===== src/rtl/pred_pkg.sv =====
// Shared predictor definitions: controller states, default counter constants
// and the saturating-counter update used by the PHT update path.
package pred_pkg;

    localparam int CNT_WIDTH_DEF = 2;
    localparam int CNT_MAX       = (1 << CNT_WIDTH_DEF) - 1;
    localparam int CNT_INIT      = 0;

    typedef enum logic {
        IDLE  = 1'b0,
        CLEAR = 1'b1
    } ctrl_state_t;

    // Saturating up/down step; cnt_max is passed in so any counter width works.
    function automatic int unsigned sat_update(int unsigned cnt, logic taken,
                                               int unsigned cnt_max);
        if (taken) begin
            return (cnt >= cnt_max) ? cnt_max : cnt + 1;
        end
        return (cnt == 0) ? 0 : cnt - 1;
    endfunction

endpackage


===== src/rtl/pht_update_ctrl_if.sv =====
// Branch-resolution bus: two resolution slots per cycle (slot 1 older) plus
// the shared ready back-pressure.
interface pht_update_ctrl_if #(
    parameter int INDEX_WIDTH = 8,
    parameter int CNT_WIDTH   = 2
);
    logic                   res_valid1;
    logic [INDEX_WIDTH-1:0] res_index1;
    logic                   res_taken1;
    logic [CNT_WIDTH-1:0]   res_count1;
    logic                   res_valid2;
    logic [INDEX_WIDTH-1:0] res_index2;
    logic                   res_taken2;
    logic [CNT_WIDTH-1:0]   res_count2;
    logic                   res_ready;

    modport master (
        output res_valid1, res_index1, res_taken1, res_count1,
        output res_valid2, res_index2, res_taken2, res_count2,
        input  res_ready
    );

    modport slave (
        input  res_valid1, res_index1, res_taken1, res_count1,
        input  res_valid2, res_index2, res_taken2, res_count2,
        output res_ready
    );
endinterface


===== src/rtl/pht_update_queue.sv =====
// Circular update queue: 2-wide enqueue, 0..2 dequeue per cycle, and
// newest-first index lookups used for forwarding and base selection.
module pht_update_queue #(
    parameter int INDEX_WIDTH = 8,
    parameter int CNT_WIDTH   = 2,
    parameter int QDEPTH      = 4,
    parameter int NUM_LOOKUP  = 3
) (
    input  logic                       clk,
    input  logic                       rst_n,
    input  logic                       flush,
    input  logic                       enq_en1,
    input  logic [INDEX_WIDTH-1:0]     enq_index1,
    input  logic [CNT_WIDTH-1:0]       enq_count1,
    input  logic                       enq_en2,
    input  logic [INDEX_WIDTH-1:0]     enq_index2,
    input  logic [CNT_WIDTH-1:0]       enq_count2,
    input  logic [1:0]                 deq_num,
    output logic [$clog2(QDEPTH):0]    occupancy,
    output logic [INDEX_WIDTH-1:0]     head_index0,
    output logic [CNT_WIDTH-1:0]       head_count0,
    output logic [INDEX_WIDTH-1:0]     head_index1,
    output logic [CNT_WIDTH-1:0]       head_count1,
    input  logic [INDEX_WIDTH-1:0]     lk_index [NUM_LOOKUP],
    output logic                       lk_hit   [NUM_LOOKUP],
    output logic [CNT_WIDTH-1:0]       lk_count [NUM_LOOKUP]
);
    localparam int PW = $clog2(QDEPTH);
    localparam int OW = PW + 1;

    logic [INDEX_WIDTH-1:0] ent_index_reg [QDEPTH];
    logic [CNT_WIDTH-1:0]   ent_count_reg [QDEPTH];
    logic [PW-1:0]          rd_ptr_reg, wr_ptr_reg;
    logic [OW-1:0]          occ_reg;
    logic [OW-1:0]          enq_num;

    assign enq_num     = OW'(enq_en1) + OW'(enq_en2);
    assign occupancy   = occ_reg;
    assign head_index0 = ent_index_reg[rd_ptr_reg];
    assign head_count0 = ent_count_reg[rd_ptr_reg];
    assign head_index1 = ent_index_reg[rd_ptr_reg + PW'(1)];
    assign head_count1 = ent_count_reg[rd_ptr_reg + PW'(1)];

    // Pointer/occupancy bookkeeping; a flush empties the queue outright.
    always_ff @(posedge clk) begin
        if (!rst_n || flush) begin
            rd_ptr_reg <= '0;
            wr_ptr_reg <= '0;
            occ_reg    <= '0;
        end else begin
            rd_ptr_reg <= rd_ptr_reg + PW'(deq_num);
            wr_ptr_reg <= wr_ptr_reg + PW'(enq_num);
            occ_reg    <= occ_reg + enq_num - OW'(deq_num);
        end
    end

    // Entry storage: a lone slot-2 enqueue is packed into the first free entry.
    always_ff @(posedge clk) begin
        if (enq_en1 || enq_en2) begin
            ent_index_reg[wr_ptr_reg] <= enq_en1 ? enq_index1 : enq_index2;
            ent_count_reg[wr_ptr_reg] <= enq_en1 ? enq_count1 : enq_count2;
        end
        if (enq_en1 && enq_en2) begin
            ent_index_reg[wr_ptr_reg + PW'(1)] <= enq_index2;
            ent_count_reg[wr_ptr_reg + PW'(1)] <= enq_count2;
        end
    end

    for (genvar gi = 0; gi < NUM_LOOKUP; gi++) begin : g_lookup
        logic                 hit;
        logic [CNT_WIDTH-1:0] cnt;
        // Scan oldest to newest so the newest matching entry wins.
        always_comb begin
            hit = 1'b0;
            cnt = '0;
            for (int j = 0; j < QDEPTH; j++) begin
                if (j < int'(occ_reg) &&
                    ent_index_reg[rd_ptr_reg + PW'(j)] == lk_index[gi]) begin
                    hit = 1'b1;
                    cnt = ent_count_reg[rd_ptr_reg + PW'(j)];
                end
            end
        end
        assign lk_hit[gi]   = hit;
        assign lk_count[gi] = cnt;
    end
endmodule


===== src/rtl/pht_update_ctrl.sv =====
// PHT write sequencer: turns branch resolutions into saturating-counter
// updates, queues and drains them two per cycle, forwards pending counters to
// the fetch read, and runs a full-table clear sweep on request.
module pht_update_ctrl #(
    parameter int INDEX_WIDTH = 8,
    parameter int CNT_WIDTH   = 2,
    parameter int CNT_INIT    = 0,
    parameter int QDEPTH      = 4
) (
    input  logic                   clk,
    input  logic                   rst_n,
    pht_update_ctrl_if.slave       res,
    input  logic                   clear_req,
    output logic                   clear_busy,
    input  logic [INDEX_WIDTH-1:0] rd_index,
    input  logic [CNT_WIDTH-1:0]   pht_rd_count,
    output logic [CNT_WIDTH-1:0]   pred_count,
    output logic                   pred_taken,
    output logic                   pht_wr_en1,
    output logic [INDEX_WIDTH-1:0] pht_wr_index1,
    output logic [CNT_WIDTH-1:0]   pht_wr_count1,
    output logic                   pht_wr_en2,
    output logic [INDEX_WIDTH-1:0] pht_wr_index2,
    output logic [CNT_WIDTH-1:0]   pht_wr_count2,
    output logic                   overflow_err
);
    import pred_pkg::*;

    localparam int          OW      = $clog2(QDEPTH) + 1;
    localparam int unsigned CNT_TOP = (1 << CNT_WIDTH) - 1;

    ctrl_state_t              state_reg, state_next;
    logic [INDEX_WIDTH-2:0]   sweep_reg, sweep_next;
    logic                     ovf_reg, ovf_next;

    logic [OW-1:0]            occ;
    logic [INDEX_WIDTH-1:0]   head_index0, head_index1;
    logic [CNT_WIDTH-1:0]     head_count0, head_count1;
    logic [INDEX_WIDTH-1:0]   lk_index [3];
    logic                     lk_hit   [3];
    logic [CNT_WIDTH-1:0]     lk_count [3];
    logic                     acc1, acc2, flush;
    logic [1:0]               deq_num;
    logic [CNT_WIDTH-1:0]     base1, base2, new1, new2;

    // Lookup 0 serves fetch forwarding, lookups 1/2 supply slot bases.
    assign lk_index[0] = rd_index;
    assign lk_index[1] = res.res_index1;
    assign lk_index[2] = res.res_index2;

    assign res.res_ready = (state_reg == IDLE) && (occ <= OW'(QDEPTH - 2));
    assign acc1          = res.res_valid1 && res.res_ready;
    assign acc2          = res.res_valid2 && res.res_ready;
    assign flush         = clear_req;
    assign clear_busy    = (state_reg == CLEAR);
    assign overflow_err  = ovf_reg;
    assign pred_taken    = pred_count[CNT_WIDTH-1];

    pht_update_queue #(
        .INDEX_WIDTH (INDEX_WIDTH),
        .CNT_WIDTH   (CNT_WIDTH),
        .QDEPTH      (QDEPTH),
        .NUM_LOOKUP  (3)
    ) u_queue (
        .clk         (clk),
        .rst_n       (rst_n),
        .flush       (flush),
        .enq_en1     (acc1),
        .enq_index1  (res.res_index1),
        .enq_count1  (new1),
        .enq_en2     (acc2),
        .enq_index2  (res.res_index2),
        .enq_count2  (new2),
        .deq_num     (deq_num),
        .occupancy   (occ),
        .head_index0 (head_index0),
        .head_count0 (head_count0),
        .head_index1 (head_index1),
        .head_count1 (head_count1),
        .lk_index    (lk_index),
        .lk_hit      (lk_hit),
        .lk_count    (lk_count)
    );

    // Update arithmetic: pending queue value beats the prediction-time sample,
    // and slot 2 chains off slot 1 when both hit the same index.
    always_comb begin
        base1 = lk_hit[1] ? lk_count[1] : res.res_count1;
        new1  = CNT_WIDTH'(sat_update(32'(base1), res.res_taken1, CNT_TOP));
        if (res.res_valid1 && (res.res_index2 == res.res_index1)) begin
            base2 = new1;
        end else begin
            base2 = lk_hit[2] ? lk_count[2] : res.res_count2;
        end
        new2 = CNT_WIDTH'(sat_update(32'(base2), res.res_taken2, CNT_TOP));
    end

    // State, sweep pointer and sticky overflow flag.
    always_ff @(posedge clk) begin
        if (!rst_n) begin
            state_reg <= IDLE;
            sweep_reg <= '0;
            ovf_reg   <= 1'b0;
        end else begin
            state_reg <= state_next;
            sweep_reg <= sweep_next;
            ovf_reg   <= ovf_next;
        end
    end

    // Next-state logic plus write-port, dequeue and forwarding muxes.
    always_comb begin
        state_next    = state_reg;
        sweep_next    = sweep_reg;
        ovf_next      = ovf_reg | ((res.res_valid1 | res.res_valid2) & ~res.res_ready);
        deq_num       = 2'd0;
        pht_wr_en1    = 1'b0;
        pht_wr_index1 = head_index0;
        pht_wr_count1 = head_count0;
        pht_wr_en2    = 1'b0;
        pht_wr_index2 = head_index1;
        pht_wr_count2 = head_count1;
        pred_count    = lk_hit[0] ? lk_count[0] : pht_rd_count;

        case (state_reg)
            IDLE: begin
                if (occ >= OW'(2)) begin
                    deq_num    = 2'd2;
                    pht_wr_en1 = (head_index0 != head_index1);
                    pht_wr_en2 = 1'b1;
                end else if (occ == OW'(1)) begin
                    deq_num    = 2'd1;
                    pht_wr_en1 = 1'b1;
                end
                if (clear_req) begin
                    state_next = CLEAR;
                    sweep_next = '0;
                end
            end
            CLEAR: begin
                pht_wr_en1    = 1'b1;
                pht_wr_index1 = {sweep_reg, 1'b0};
                pht_wr_count1 = CNT_WIDTH'(CNT_INIT);
                pht_wr_en2    = 1'b1;
                pht_wr_index2 = {sweep_reg, 1'b1};
                pht_wr_count2 = CNT_WIDTH'(CNT_INIT);
                pred_count    = CNT_WIDTH'(CNT_INIT);
                if (clear_req) begin
                    sweep_next = '0;
                end else if (sweep_reg == '1) begin
                    state_next = IDLE;
                    sweep_next = '0;
                end else begin
                    sweep_next = sweep_reg + 1'b1;
                end
            end
            default: state_next = IDLE;
        endcase
    end
endmodule


===== src/flat_wrapper.sv =====
// flat-port wrapper written by rule: the top's interface ports become plain ports
module pht_update_ctrl_flat import pred_pkg::*;
#(
    parameter int INDEX_WIDTH = 8,
    parameter int CNT_WIDTH   = 2,
    parameter int CNT_INIT    = 0,
    parameter int QDEPTH      = 4
)
  (clk, rst_n, clear_req, clear_busy, rd_index, pht_rd_count, pred_count, pred_taken, pht_wr_en1, pht_wr_index1, pht_wr_count1, pht_wr_en2, pht_wr_index2, pht_wr_count2, overflow_err, res_res_valid1, res_res_index1, res_res_taken1, res_res_count1, res_res_valid2, res_res_index2, res_res_taken2, res_res_count2, res_res_ready);
  pht_update_ctrl_if #(.INDEX_WIDTH(INDEX_WIDTH), .CNT_WIDTH(CNT_WIDTH)) res_i ();
  input  logic clk;
  input  logic rst_n;
  input  logic clear_req;
  output logic clear_busy;
  input  logic [INDEX_WIDTH-1:0] rd_index;
  input  logic [CNT_WIDTH-1:0] pht_rd_count;
  output logic [CNT_WIDTH-1:0] pred_count;
  output logic pred_taken;
  output logic pht_wr_en1;
  output logic [INDEX_WIDTH-1:0] pht_wr_index1;
  output logic [CNT_WIDTH-1:0] pht_wr_count1;
  output logic pht_wr_en2;
  output logic [INDEX_WIDTH-1:0] pht_wr_index2;
  output logic [CNT_WIDTH-1:0] pht_wr_count2;
  output logic overflow_err;
  input wire logic [$bits(res_i.res_valid1)-1:0] res_res_valid1;
  input wire logic [$bits(res_i.res_index1)-1:0] res_res_index1;
  input wire logic [$bits(res_i.res_taken1)-1:0] res_res_taken1;
  input wire logic [$bits(res_i.res_count1)-1:0] res_res_count1;
  input wire logic [$bits(res_i.res_valid2)-1:0] res_res_valid2;
  input wire logic [$bits(res_i.res_index2)-1:0] res_res_index2;
  input wire logic [$bits(res_i.res_taken2)-1:0] res_res_taken2;
  input wire logic [$bits(res_i.res_count2)-1:0] res_res_count2;
  output wire logic [$bits(res_i.res_ready)-1:0] res_res_ready;
  assign res_i.res_valid1 = res_res_valid1;
  assign res_i.res_index1 = res_res_index1;
  assign res_i.res_taken1 = res_res_taken1;
  assign res_i.res_count1 = res_res_count1;
  assign res_i.res_valid2 = res_res_valid2;
  assign res_i.res_index2 = res_res_index2;
  assign res_i.res_taken2 = res_res_taken2;
  assign res_i.res_count2 = res_res_count2;
  assign res_res_ready = res_i.res_ready;
  pht_update_ctrl #(.INDEX_WIDTH(INDEX_WIDTH), .CNT_WIDTH(CNT_WIDTH), .CNT_INIT(CNT_INIT), .QDEPTH(QDEPTH)) u_core (.clk(clk), .rst_n(rst_n), .res(res_i), .clear_req(clear_req), .clear_busy(clear_busy), .rd_index(rd_index), .pht_rd_count(pht_rd_count), .pred_count(pred_count), .pred_taken(pred_taken), .pht_wr_en1(pht_wr_en1), .pht_wr_index1(pht_wr_index1), .pht_wr_count1(pht_wr_count1), .pht_wr_en2(pht_wr_en2), .pht_wr_index2(pht_wr_index2), .pht_wr_count2(pht_wr_count2), .overflow_err(overflow_err));
endmodule

===== config.mk =====
export PLATFORM = ihp-sg13g2
export DESIGN_NAME = pht_update_ctrl_flat
export DESIGN_NICKNAME = d
export VERILOG_FILES = /design/src/rtl/pred_pkg.sv /design/src/rtl/pht_update_ctrl_if.sv /design/src/rtl/pht_update_queue.sv /design/src/rtl/pht_update_ctrl.sv /design/src/flat_wrapper.sv
export SDC_FILE = /design/constraint.sdc
export NUM_CORES = 1
export LEC_CHECK = 0
export ABC_AREA = 0
export BUFFER_PORTS_ARGS = -buffer_cell sg13g2_buf_2
export CAP_MARGIN = 20
export CORE_MARGIN = 20
export CORE_UTILIZATION = 57
export CTS_BUF_LIST = sg13g2_buf_4 sg13g2_buf_8
export CTS_CLUSTER_DIAMETER = 200
export CTS_CLUSTER_SIZE = 7
export DETAILED_ROUTE_END_ITERATION = 8
export PLACE_DENSITY = 0.8
export SYNTH_ARGS = -nofsm -noshare
export SYNTH_HDL_FRONTEND = slang
export SYNTH_SLANG_ARGS = --single-unit

===== constraint.sdc =====
create_clock -name clk -period 2.5 [get_ports clk]
set_input_delay 0.625 -clock clk [delete_from_list [all_inputs] [get_ports clk]]
set_output_delay 0.625 -clock clk [all_outputs]
set_load 0.01 [all_outputs]

After elaboration in Yosys (flattened, before gate mapping) --
Memory sizes are Yosys's and may differ from the RTL's. A register that Yosys moved wholly into a read port is not among the register bits. Index checks and enable logic that the tools add are counted.
Storage, ports and cells: flip-flop bits (word level) 16, output and inout bits 28, input port bits 37, RAM bits 40, memories kept 2
Memories:
- u_core.u_queue.ent_index_reg | depth 4, bits a word 8, read ports 4, clocked after memory_dff 1, wr ports 2, RTL line pht_update_queue.sv:31 | logic [INDEX_WIDTH-1:0] ent_index_reg [QDEPTH];
- u_core.u_queue.ent_count_reg | depth 4, bits a word 2, read ports 4, clocked after memory_dff 1, wr ports 2, RTL line pht_update_queue.sv:32 | logic [CNT_WIDTH-1:0] ent_count_reg [QDEPTH];
Cells by class: reductions and logical operators 22, $lt $le $gt $ge 8, add/sub/neg operators 14, equal/unequal tests 17, muxes and demuxes 67, bitwise gates (word level) 5
Operators by type and width (count):
- 8-bit == test | 13
- 2-bit 2-to-1 mux | 32
- 1-bit 2-to-1 mux | 25
- 8-bit 2-to-1 mux | 3
- 7-bit 2-to-1 mux | 3
- 1-bit logical AND | 17
- 7-bit case mux with 2 select lines | 1
- 2-bit by 1-bit adder with 2-bit output (second input constant) | 4
- 8-bit != test | 1
- 7-bit by 1-bit adder with 7-bit output (second input constant) | 1
- 7-bit == test (second input constant) | 1
- 1-bit by 3-bit < comparator with 1-bit output (first input constant) | 2
- 2-bit by 3-bit < comparator with 1-bit output (first input constant) | 2
- 1-bit case mux with 2 select lines | 3
- 2-bit adder | 2
- 2-bit adder (second input constant) | 2
- 2-bit >= comparator (second input constant) | 2
- 2-bit logical NOT | 2
- 2-bit by 1-bit subtractor with 2-bit output (second input constant) | 2
- 3-bit adder | 1
- 3-bit by 1-bit == test with 1-bit output (second input constant) | 1
- 3-bit by 2-bit >= comparator with 1-bit output (second input constant) | 1
- 3-bit by 2-bit less-or-equal comparator with 1-bit output (second input constant) | 1
- 3-bit by 2-bit subtractor with 3-bit output | 1
- other kinds (7) | 10

Logic depth before layout (Yosys ltp) --
Gate-level depths: netlist of run 1. An unclocked memory read counts as a cell.
depth in word-level cells 18, gate-level depth with buffers 18, depth with buffers taken out 12

Hierarchy --
A second synthesis of run 1 with hierarchy kept.
Unflattened totals: cell total of the unflattened synthesis 675, area, all modules 10676.8 um^2
Modules (own cells, without submodules):
- pht_update_queue | area each 8848.0 um^2, cells each 533, instances 1
- pht_update_ctrl | area each 1828.8 um^2, cells each 142, instances 1

Worst setup path after synthesis of run 1 --
Ideal clock, no wire load.
kind reg-to-output, start point reg u_core.u_queue.rd_ptr_reg[1], end point out pred_count[1], arrival 1.895 ns, path buffers 6, required time 1.875 ns, setup slack -0.020 ns, cell stages (with the launch flop) 17, path through dfrbpq_1 buf_16 buf_16 buf_16 buf_8 buf_8 mux4_1 xnor2_1 nand4_1 nor4_1 nand2b_1 o21ai_1 mux2_1 mux2_1 a21oi_1 nor2_1 buf_1
Between the ends: longest elaborated chain between the ends 9, elaborated cells between the ends (all ways) 19, those cells by class add/sub: 3; eq/ne: 3; mux: 8; reduce/logical: 3; memory: 2
RTL lines:
- start: declaration | RTL line pht_update_queue.sv:33 | logic [PW-1:0] rd_ptr_reg, wr_ptr_reg;
- start signal: assignment | RTL line pht_update_queue.sv:51 | rd_ptr_reg <= rd_ptr_reg + PW'(deq_num);
- 2-bit by 1-bit adder with 2-bit output | RTL line pht_update_queue.sv:78, pht_update_queue.sv:80
- memory 4 x 8 bit
- 8-bit == test | RTL line pht_update_queue.sv:78 | ent_index_reg[rd_ptr_reg + PW'(j)] == lk_index[gi]) begin
- 1-bit logical AND | RTL line pht_update_queue.sv:77 | if (j < int'(occ_reg) &&
- 2-bit 2-to-1 mux / 1-bit 2-to-1 mux (equally long branches) (3 in a row) | RTL line pht_update_queue.sv:77
- 2-bit 2-to-1 mux * | RTL line pht_update_ctrl.sv:123 | pred_count = lk_hit[0] ? lk_count[0] : pht_rd_count;
- 2-bit 2-to-1 mux * | RTL line pht_update_ctrl.sv:125 | case (state_reg)
- end: declaration | RTL line flat_wrapper.sv:17 | output logic [CNT_WIDTH-1:0] pred_count;
Mark *: on every way between the ends. The rest lies on a longest branch, timed or not.

==> impl_metrics.toml, run 1 <==
[global_route]
grt_pass1_vias = 6050
use_metal4_pct = 1.472
grt_pass1_wl_mm = 44.36
antenna_found_initial = 0
gr-usage-metal3_pct = 18.56
use_metal2_pct = 28.66
busiest_layer = "Metal2"
grt_overflow = 0
grt_max_degree = 9
track_usage_pct = 11.87

[yosys]
synth_cells = 738
ys_types = 36
yosys_warnings = 1
ys_ff_latch = 56
syn_avg_cell_area_sq_um = 15.37
synthesis.area_sq_mm = 0.01134
yosys_most_used_dff = "dfrbpq_1"
synth.top_cell.area_share_pct = 24.19
yosys.area.top_type = "dfrbpq_1"
synth_area_leaders = "dfrbpq_1, xnor2_1, mux2_1"
seq_area_frac_synth_pct = 24.19

[clock_tree]
cts_tree = "built"
htree_levels = 3
clock_path_buffers = 2
cts_inserted_buffers = 9
cts_root_buf = "buf_8"
cts.sinks = 56
cts.clk_slew.worst_paths_ns = 0.03
clock_latency_ns = 0.18

[pwr]
ir_worst_vdd_uv = 9176
combPwrFrac_pct = 39.5
p_sw_mw = 1.161
p_per_area_mw_per_mm2 = 275.4
leakage_nw = 473.3
power_frac_seq_pct = 46.8
intPower_mw = 2.423
clockPowerShare_pct = 13.7
switching_share_pct = 32.39

[drt]
drt-initial-drc-count = 647
vias = 6441
drtPass1Iterations = 4
antenna_left = 0
wl_mm = 29.87
drcViolationCount = 0
wl_per_cell_microns = 32.51
viasPerCell = 7.009

[placement]
dpl_cell_area_sq_mm = 0.01229
io_buffers = 64
gp_congestion = 0.5803
placedCellCount = 872
dp_slack_ns = -0.3261
post-dp-hpwl_mm = 23.40

[sta]
final.setup.tns_ns = -1.611
post-route-min-period_ns = 2.697
rsz0062_at_grt = "yes"
setup_ws_ns = -0.1971
finClkSkew_ns = 0.006947
hold_viol = 0
max-slew-margin-rel_pct = 80.37
drv_fanout = 0
max_freq_ghz = 0.3708
tightest_slew_ns = 0.4922
setup_viol = 11
timing.final.crit_share_pct = 107.9
slew_violations = 0

[critical_path]
crit_type = "reg2reg"
worstSetupEndpointType = "flop"
crit_top_cell = "buf_2"
cp_data_arrival_time_ns = 2.76
cp_cell_sequence = "buf_8 > buf_16 > mux4_1 > buf_2 > xor2_1 > nor4_2 > buf_1 > and4_1 > a21oi_1 > a21oi_2 > o21ai_1 > a221oi_1 > buf_2 > nand3_1 > a22oi_1 > buf_2 > o21ai_1 > mux2_1"
max_stage_delay_ns = 0.25
cp-start-kind = "flop"
crit_family = "compound AO/OA/AOI/OAI gates"
cp.required_ns = 2.56
crit_buf_inv = 6
cp_max_fo = 8
cp_slowest_cell = "mux4_1"

[final_layout]
areaGrowthSynthToFinish_pct = 14.73
layout.nets = 958
final_layout_size_suffix_gt1_share_pct = 14.36
mostFrequentLayoutCell = "buf_1"
largest_reg_flops = 32
layout_common_cells = "buf_1, xnor2_1, buf_2"
final_cell_area_sq_mm = 0.01301
final_util_pct = 67.99
nFillCells = 893
diodes = 0
final_cells = 919

[outcome]
violations = "negative setup slack"
status = "complete, but fails checks"

[floorplan]
initial_utilization_pct = 59.26
num_rows = 36
die_y_microns = 181.1
num_io_pins = 65
core_sq_mm = 0.01914
taps = 0
chipWidth_microns = 181.1
dieArea_sq_mm = 0.03278

[hold_path]
hp-class = "reg2reg"

[flow_run]
drv_cap = 0
[cell type report]
type	count	area [sq um]	area share (%)
flip-flops and latches	56	2745	21.10
repair buffers	206	1934	14.86
multi-input cells	567	7579	58.24
clock buffers	9	212.3	1.631
inverters	25	136.1	1.046
tie cells	56	406.4	3.123
[power by group through the flow]
stage               Combinational (mW)  Clock [mW]  Sequential (mW)
floorplan                         1.05           0             1.55
global route                      1.50       0.526             1.69
detailed placement                1.32           0             1.67
finish                            1.42       0.491             1.68
global placement                  1.27           0             1.65
CTS                               1.36       0.500             1.66
[per-stage QoR]
| stage | power (mW) | hold WS (ns) |
|---|---|---|
| after detailed placement | 2.990 | 0.2966 |
| final | 3.584 | 0.2927 |
| after CTS | 3.525 | 0.3052 |
| after global placement | 2.921 | 0.2734 |
| after floorplan | 2.606 | 0.2869 |
| after global routing | 3.719 | 0.3198 |
[metal layers]
layer	routed length, microns	up-vias
Metal1	-	2945
Metal2	13540	3009
Metal3	13030	473
Metal4	3149	14
Metal5	150	-
[cell families (layout without fill, tap and decap cells)]
kind of cell / after synthesis / count (layout) / share of synthesized area, %
and+or+nand+nor: 226 / 226 / 17.76
xor gates and xnor gates: 125 / 125 / 16.00
buffers and inverters: 114 / 240 / 9.535
AOI/OAI and AO/OA: 111 / 111 / 10.20
muxes: 105 / 105 / 22.25
DFF: 56 / 56 / 24.19
other: 1 / 56 / 0.06400
[cell usage after synthesis, types with 7 or more instances]
| cell | n |
|---|---|
| nor2_1 | 42 |
| buf_8 | 7 |
| nand2_1 | 70 |
| nand2b_1 | 11 |
| a21o_1 | 12 |
| nor3_1 | 10 |
| inv_1 | 25 |
| mux4_1 | 31 |
| buf_2 | 14 |
| or2_1 | 11 |
| a22oi_1 | 26 |
| a221oi_1 | 9 |
| nor4_1 | 10 |
| mux2_1 | 74 |
| xor2_1 | 29 |
| nand4_1 | 19 |
| nand3_1 | 16 |
| o21ai_1 | 31 |
| xnor2_1 | 96 |
| and2_1 | 10 |
| a21oi_1 | 31 |
| buf_1 | 63 |
| dfrbpq_1 | 56 |
[worst paths after layout]
| path | start | cells after the start | slack, ns | end |
|---|---|---|---|---|
| max | u_core.u_queue.rd_ptr_reg[1] | 18 | -0.20 | u_core.u_queue.ent_count_reg[3][0] |
| min | u_core.overflow_err | 2 | 0.29 | u_core.overflow_err |
| max reg2reg | u_core.u_queue.rd_ptr_reg[1] | 18 | -0.20 | u_core.u_queue.ent_count_reg[3][0] |
| min reg2reg | u_core.overflow_err | 2 | 0.29 | u_core.overflow_err |
[worst register-to-register path: stages, from the launching register on]
cell and delay [ns]:
dfrbpq_1 0.19, buf_8 0.11, buf_16 0.09, mux4_1 0.25, buf_2 0.11, xor2_1 0.12
nor4_2 0.18, buf_1 0.12, and4_1 0.20, a21oi_1 0.13, a21oi_2 0.10, o21ai_1 0.08
a221oi_1 0.16, buf_2 0.13, nand3_1 0.10, a22oi_1 0.14, buf_2 0.14, o21ai_1 0.10
mux2_1 0.13
[timing repair]
item                                   4_1_cts  5_1_grt
setup endpoints to repair                   11       11
setup buffers                               25       13
endpoints found under the hold margin        0        0
gates resized for setup                     24        7
hold buffers                                 0        0
pin swaps                                   26       17
Note: power is estimated with default switching activity, not from simulation.
==> inputs of run 2 (changes only) <==
- CORE_MARGIN: 20 -> 22
==> impl_metrics.toml, run 2 (synthesis gave the netlist of run 1 again) <==
[pwr]
leakage_nw = 496.0
p_sw_mw = 1.154
ir_worst_vdd_uv = 3964
clockPowerShare_pct = 13.5
total_power_mw = 3.580
combPwrFrac_pct = 40.3
intPower_mw = 2.426
power_frac_seq_pct = 46.2
p_per_area_mw_per_mm2 = 275.3
switching_share_pct = 32.22

[flow_run]
drv_cap = 0

[drt]
viasPerCell = 6.952
drcViolationCount = 0
wl_mm = 29.52
dr_wl_metal3_mm = 13.01
wl_per_cell_microns = 32.06
wl_metal2_mm = 13.29
drtPass1Iterations = 4
vias = 6403
wl_metal4_mm = 3.179
antenna_left = 0
drt-initial-drc-count = 661

[final_layout]
diodes = 0
final_layout_size_suffix_gt1_share_pct = 15.09
largest_reg_flops = 32
layout_common_cells = "buf_1, xnor2_1, buf_2"
layout.nets = 960
nFillCells = 980
mostFrequentLayoutCell = "buf_1"
areaGrowthSynthToFinish_pct = 14.67

[sta]
setup_ws_ns = -0.1031
setup_viol = 11
tightest_slew_ns = 0.4546
post-route-min-period_ns = 2.603
finClkSkew_ns = 0.004424
fin_hold_ws_ns = 0.2907
timing.final.crit_share_pct = 104.1
max-slew-margin-rel_pct = 81.87
slew_violations = 0
rsz0062_at_grt = "yes"
hold_viol = 0
drv_fanout = 0
max_freq_ghz = 0.3842

[placement]
io_buffers = 64
post-dp-hpwl_mm = 23.68
gp_congestion = 0.5744

[floorplan]
initial_utilization_pct = 57.66
num_rows = 37
chipWidth_microns = 185.1
num_io_pins = 65
dieArea_sq_mm = 0.03425
taps = 0
core_sq_mm = 0.01967
die_y_microns = 185.1

[critical_path]
crit_type = "reg2out"
cp.required_ns = 1.88
cp-start-kind = "flop"
worstSetupEndpointType = "output port"
cp_data_arrival_time_ns = 1.98
cp_max_fo = 7

[outcome]
status = "complete, but fails checks"
violations = "negative setup slack"

[clock_tree]
cts.sinks = 56
clock_path_buffers = 2
htree_levels = 3
clock_latency_ns = 0.18
cts_tree = "built"
cts_root_buf = "buf_8"
cts.clk_slew.worst_paths_ns = 0.03
cts_inserted_buffers = 9

[global_route]
antenna_found_initial = 0
grt_pass1_wl_mm = 43.51
track_usage_pct = 11.33
grt_overflow = 0
grt_max_degree = 9
grt_pass1_vias = 6087

[hold_path]
hp-class = "reg2reg"
[run 2: worst paths after layout]
kind	start	endpoint	slack, ns	cells past startpoint
worst max-delay path	u_core.u_queue.rd_ptr_reg[1]	pred_taken	-0.10	13
worst min-delay path	u_core.overflow_err	u_core.overflow_err	0.29	2
worst max register to register	u_core.u_queue.rd_ptr_reg[1]	u_core.u_queue.ent_count_reg[1][1]	-0.10	16
worst min register to register	u_core.overflow_err	u_core.overflow_err	0.29	2
[run 2: metrics by stage]
step	setup WS, ns	utilization [%]	std cells	TNS (ns)	instance area (sq um)
5_1_grt	-0.1936	66.12	921	-1.851	13010
6_report	-0.1031	66.12	921	-0.8581	13010
3_5_place_dp	-0.1884	62.51	873	-1.110	12300
3_3_place_gp	-0.05376	62.51	873	-0.1506	12300
2_1_floorplan	0.003823	-	793	0	11750
4_1_cts	-0.07267	64.93	901	-0.2955	12770
[run 2: worst max-delay path: stages, from the launching register on]
cell and delay (ns):
dfrbpq_2 0.25, buf_8 0.13, mux4_1 0.27, buf_2 0.10, xnor2_1 0.07, nand4_1 0.14, nor4_2 0.16, nand2b_1 0.13
o21ai_1 0.08, mux2_1 0.12, mux2_1 0.12, a21oi_2 0.07, nor2_2 0.04, buf_2 0.10
[run 2: layout make-up]
cell class              count  area (sq um)  share of cell area (%)
multi-input cells         567          7615                   58.55
inverters                  25         136.1                   1.046
repair buffers            208          1889                   14.52
flip-flops and latches     56          2747                   21.12
tie cells                  56         406.4                   3.125
clock buffers               9         212.3                   1.632
[run 2: power by group through the flow]
stage / registers, mW / clock network, mW / logic [mW]
detailed placement: 1.66 / 0 / 1.33
CTS: 1.65 / 0.496 / 1.38
global placement: 1.63 / 0 / 1.28
finish: 1.66 / 0.483 / 1.44
floorplan: 1.55 / 0 / 1.05
global route: 1.68 / 0.529 / 1.52
[run 2: timing repair]
action,CTS,global route
hold buffers,0,0
endpoints found under the setup margin,11,11
gates resized for setup,22,13
pin swaps,7,14
setup buffers,19,20
[run 2: routing by layer]
layer / GRT usage [%] / vias to the layer above / share of wire (%)
Metal4: 1.544 / 10 / 11
Metal5: 0 / - / 0.14
Metal2: 27.58 / 2947 / 45
Metal1: - / 2947 / -
Metal3: 17.55 / 499 / 44
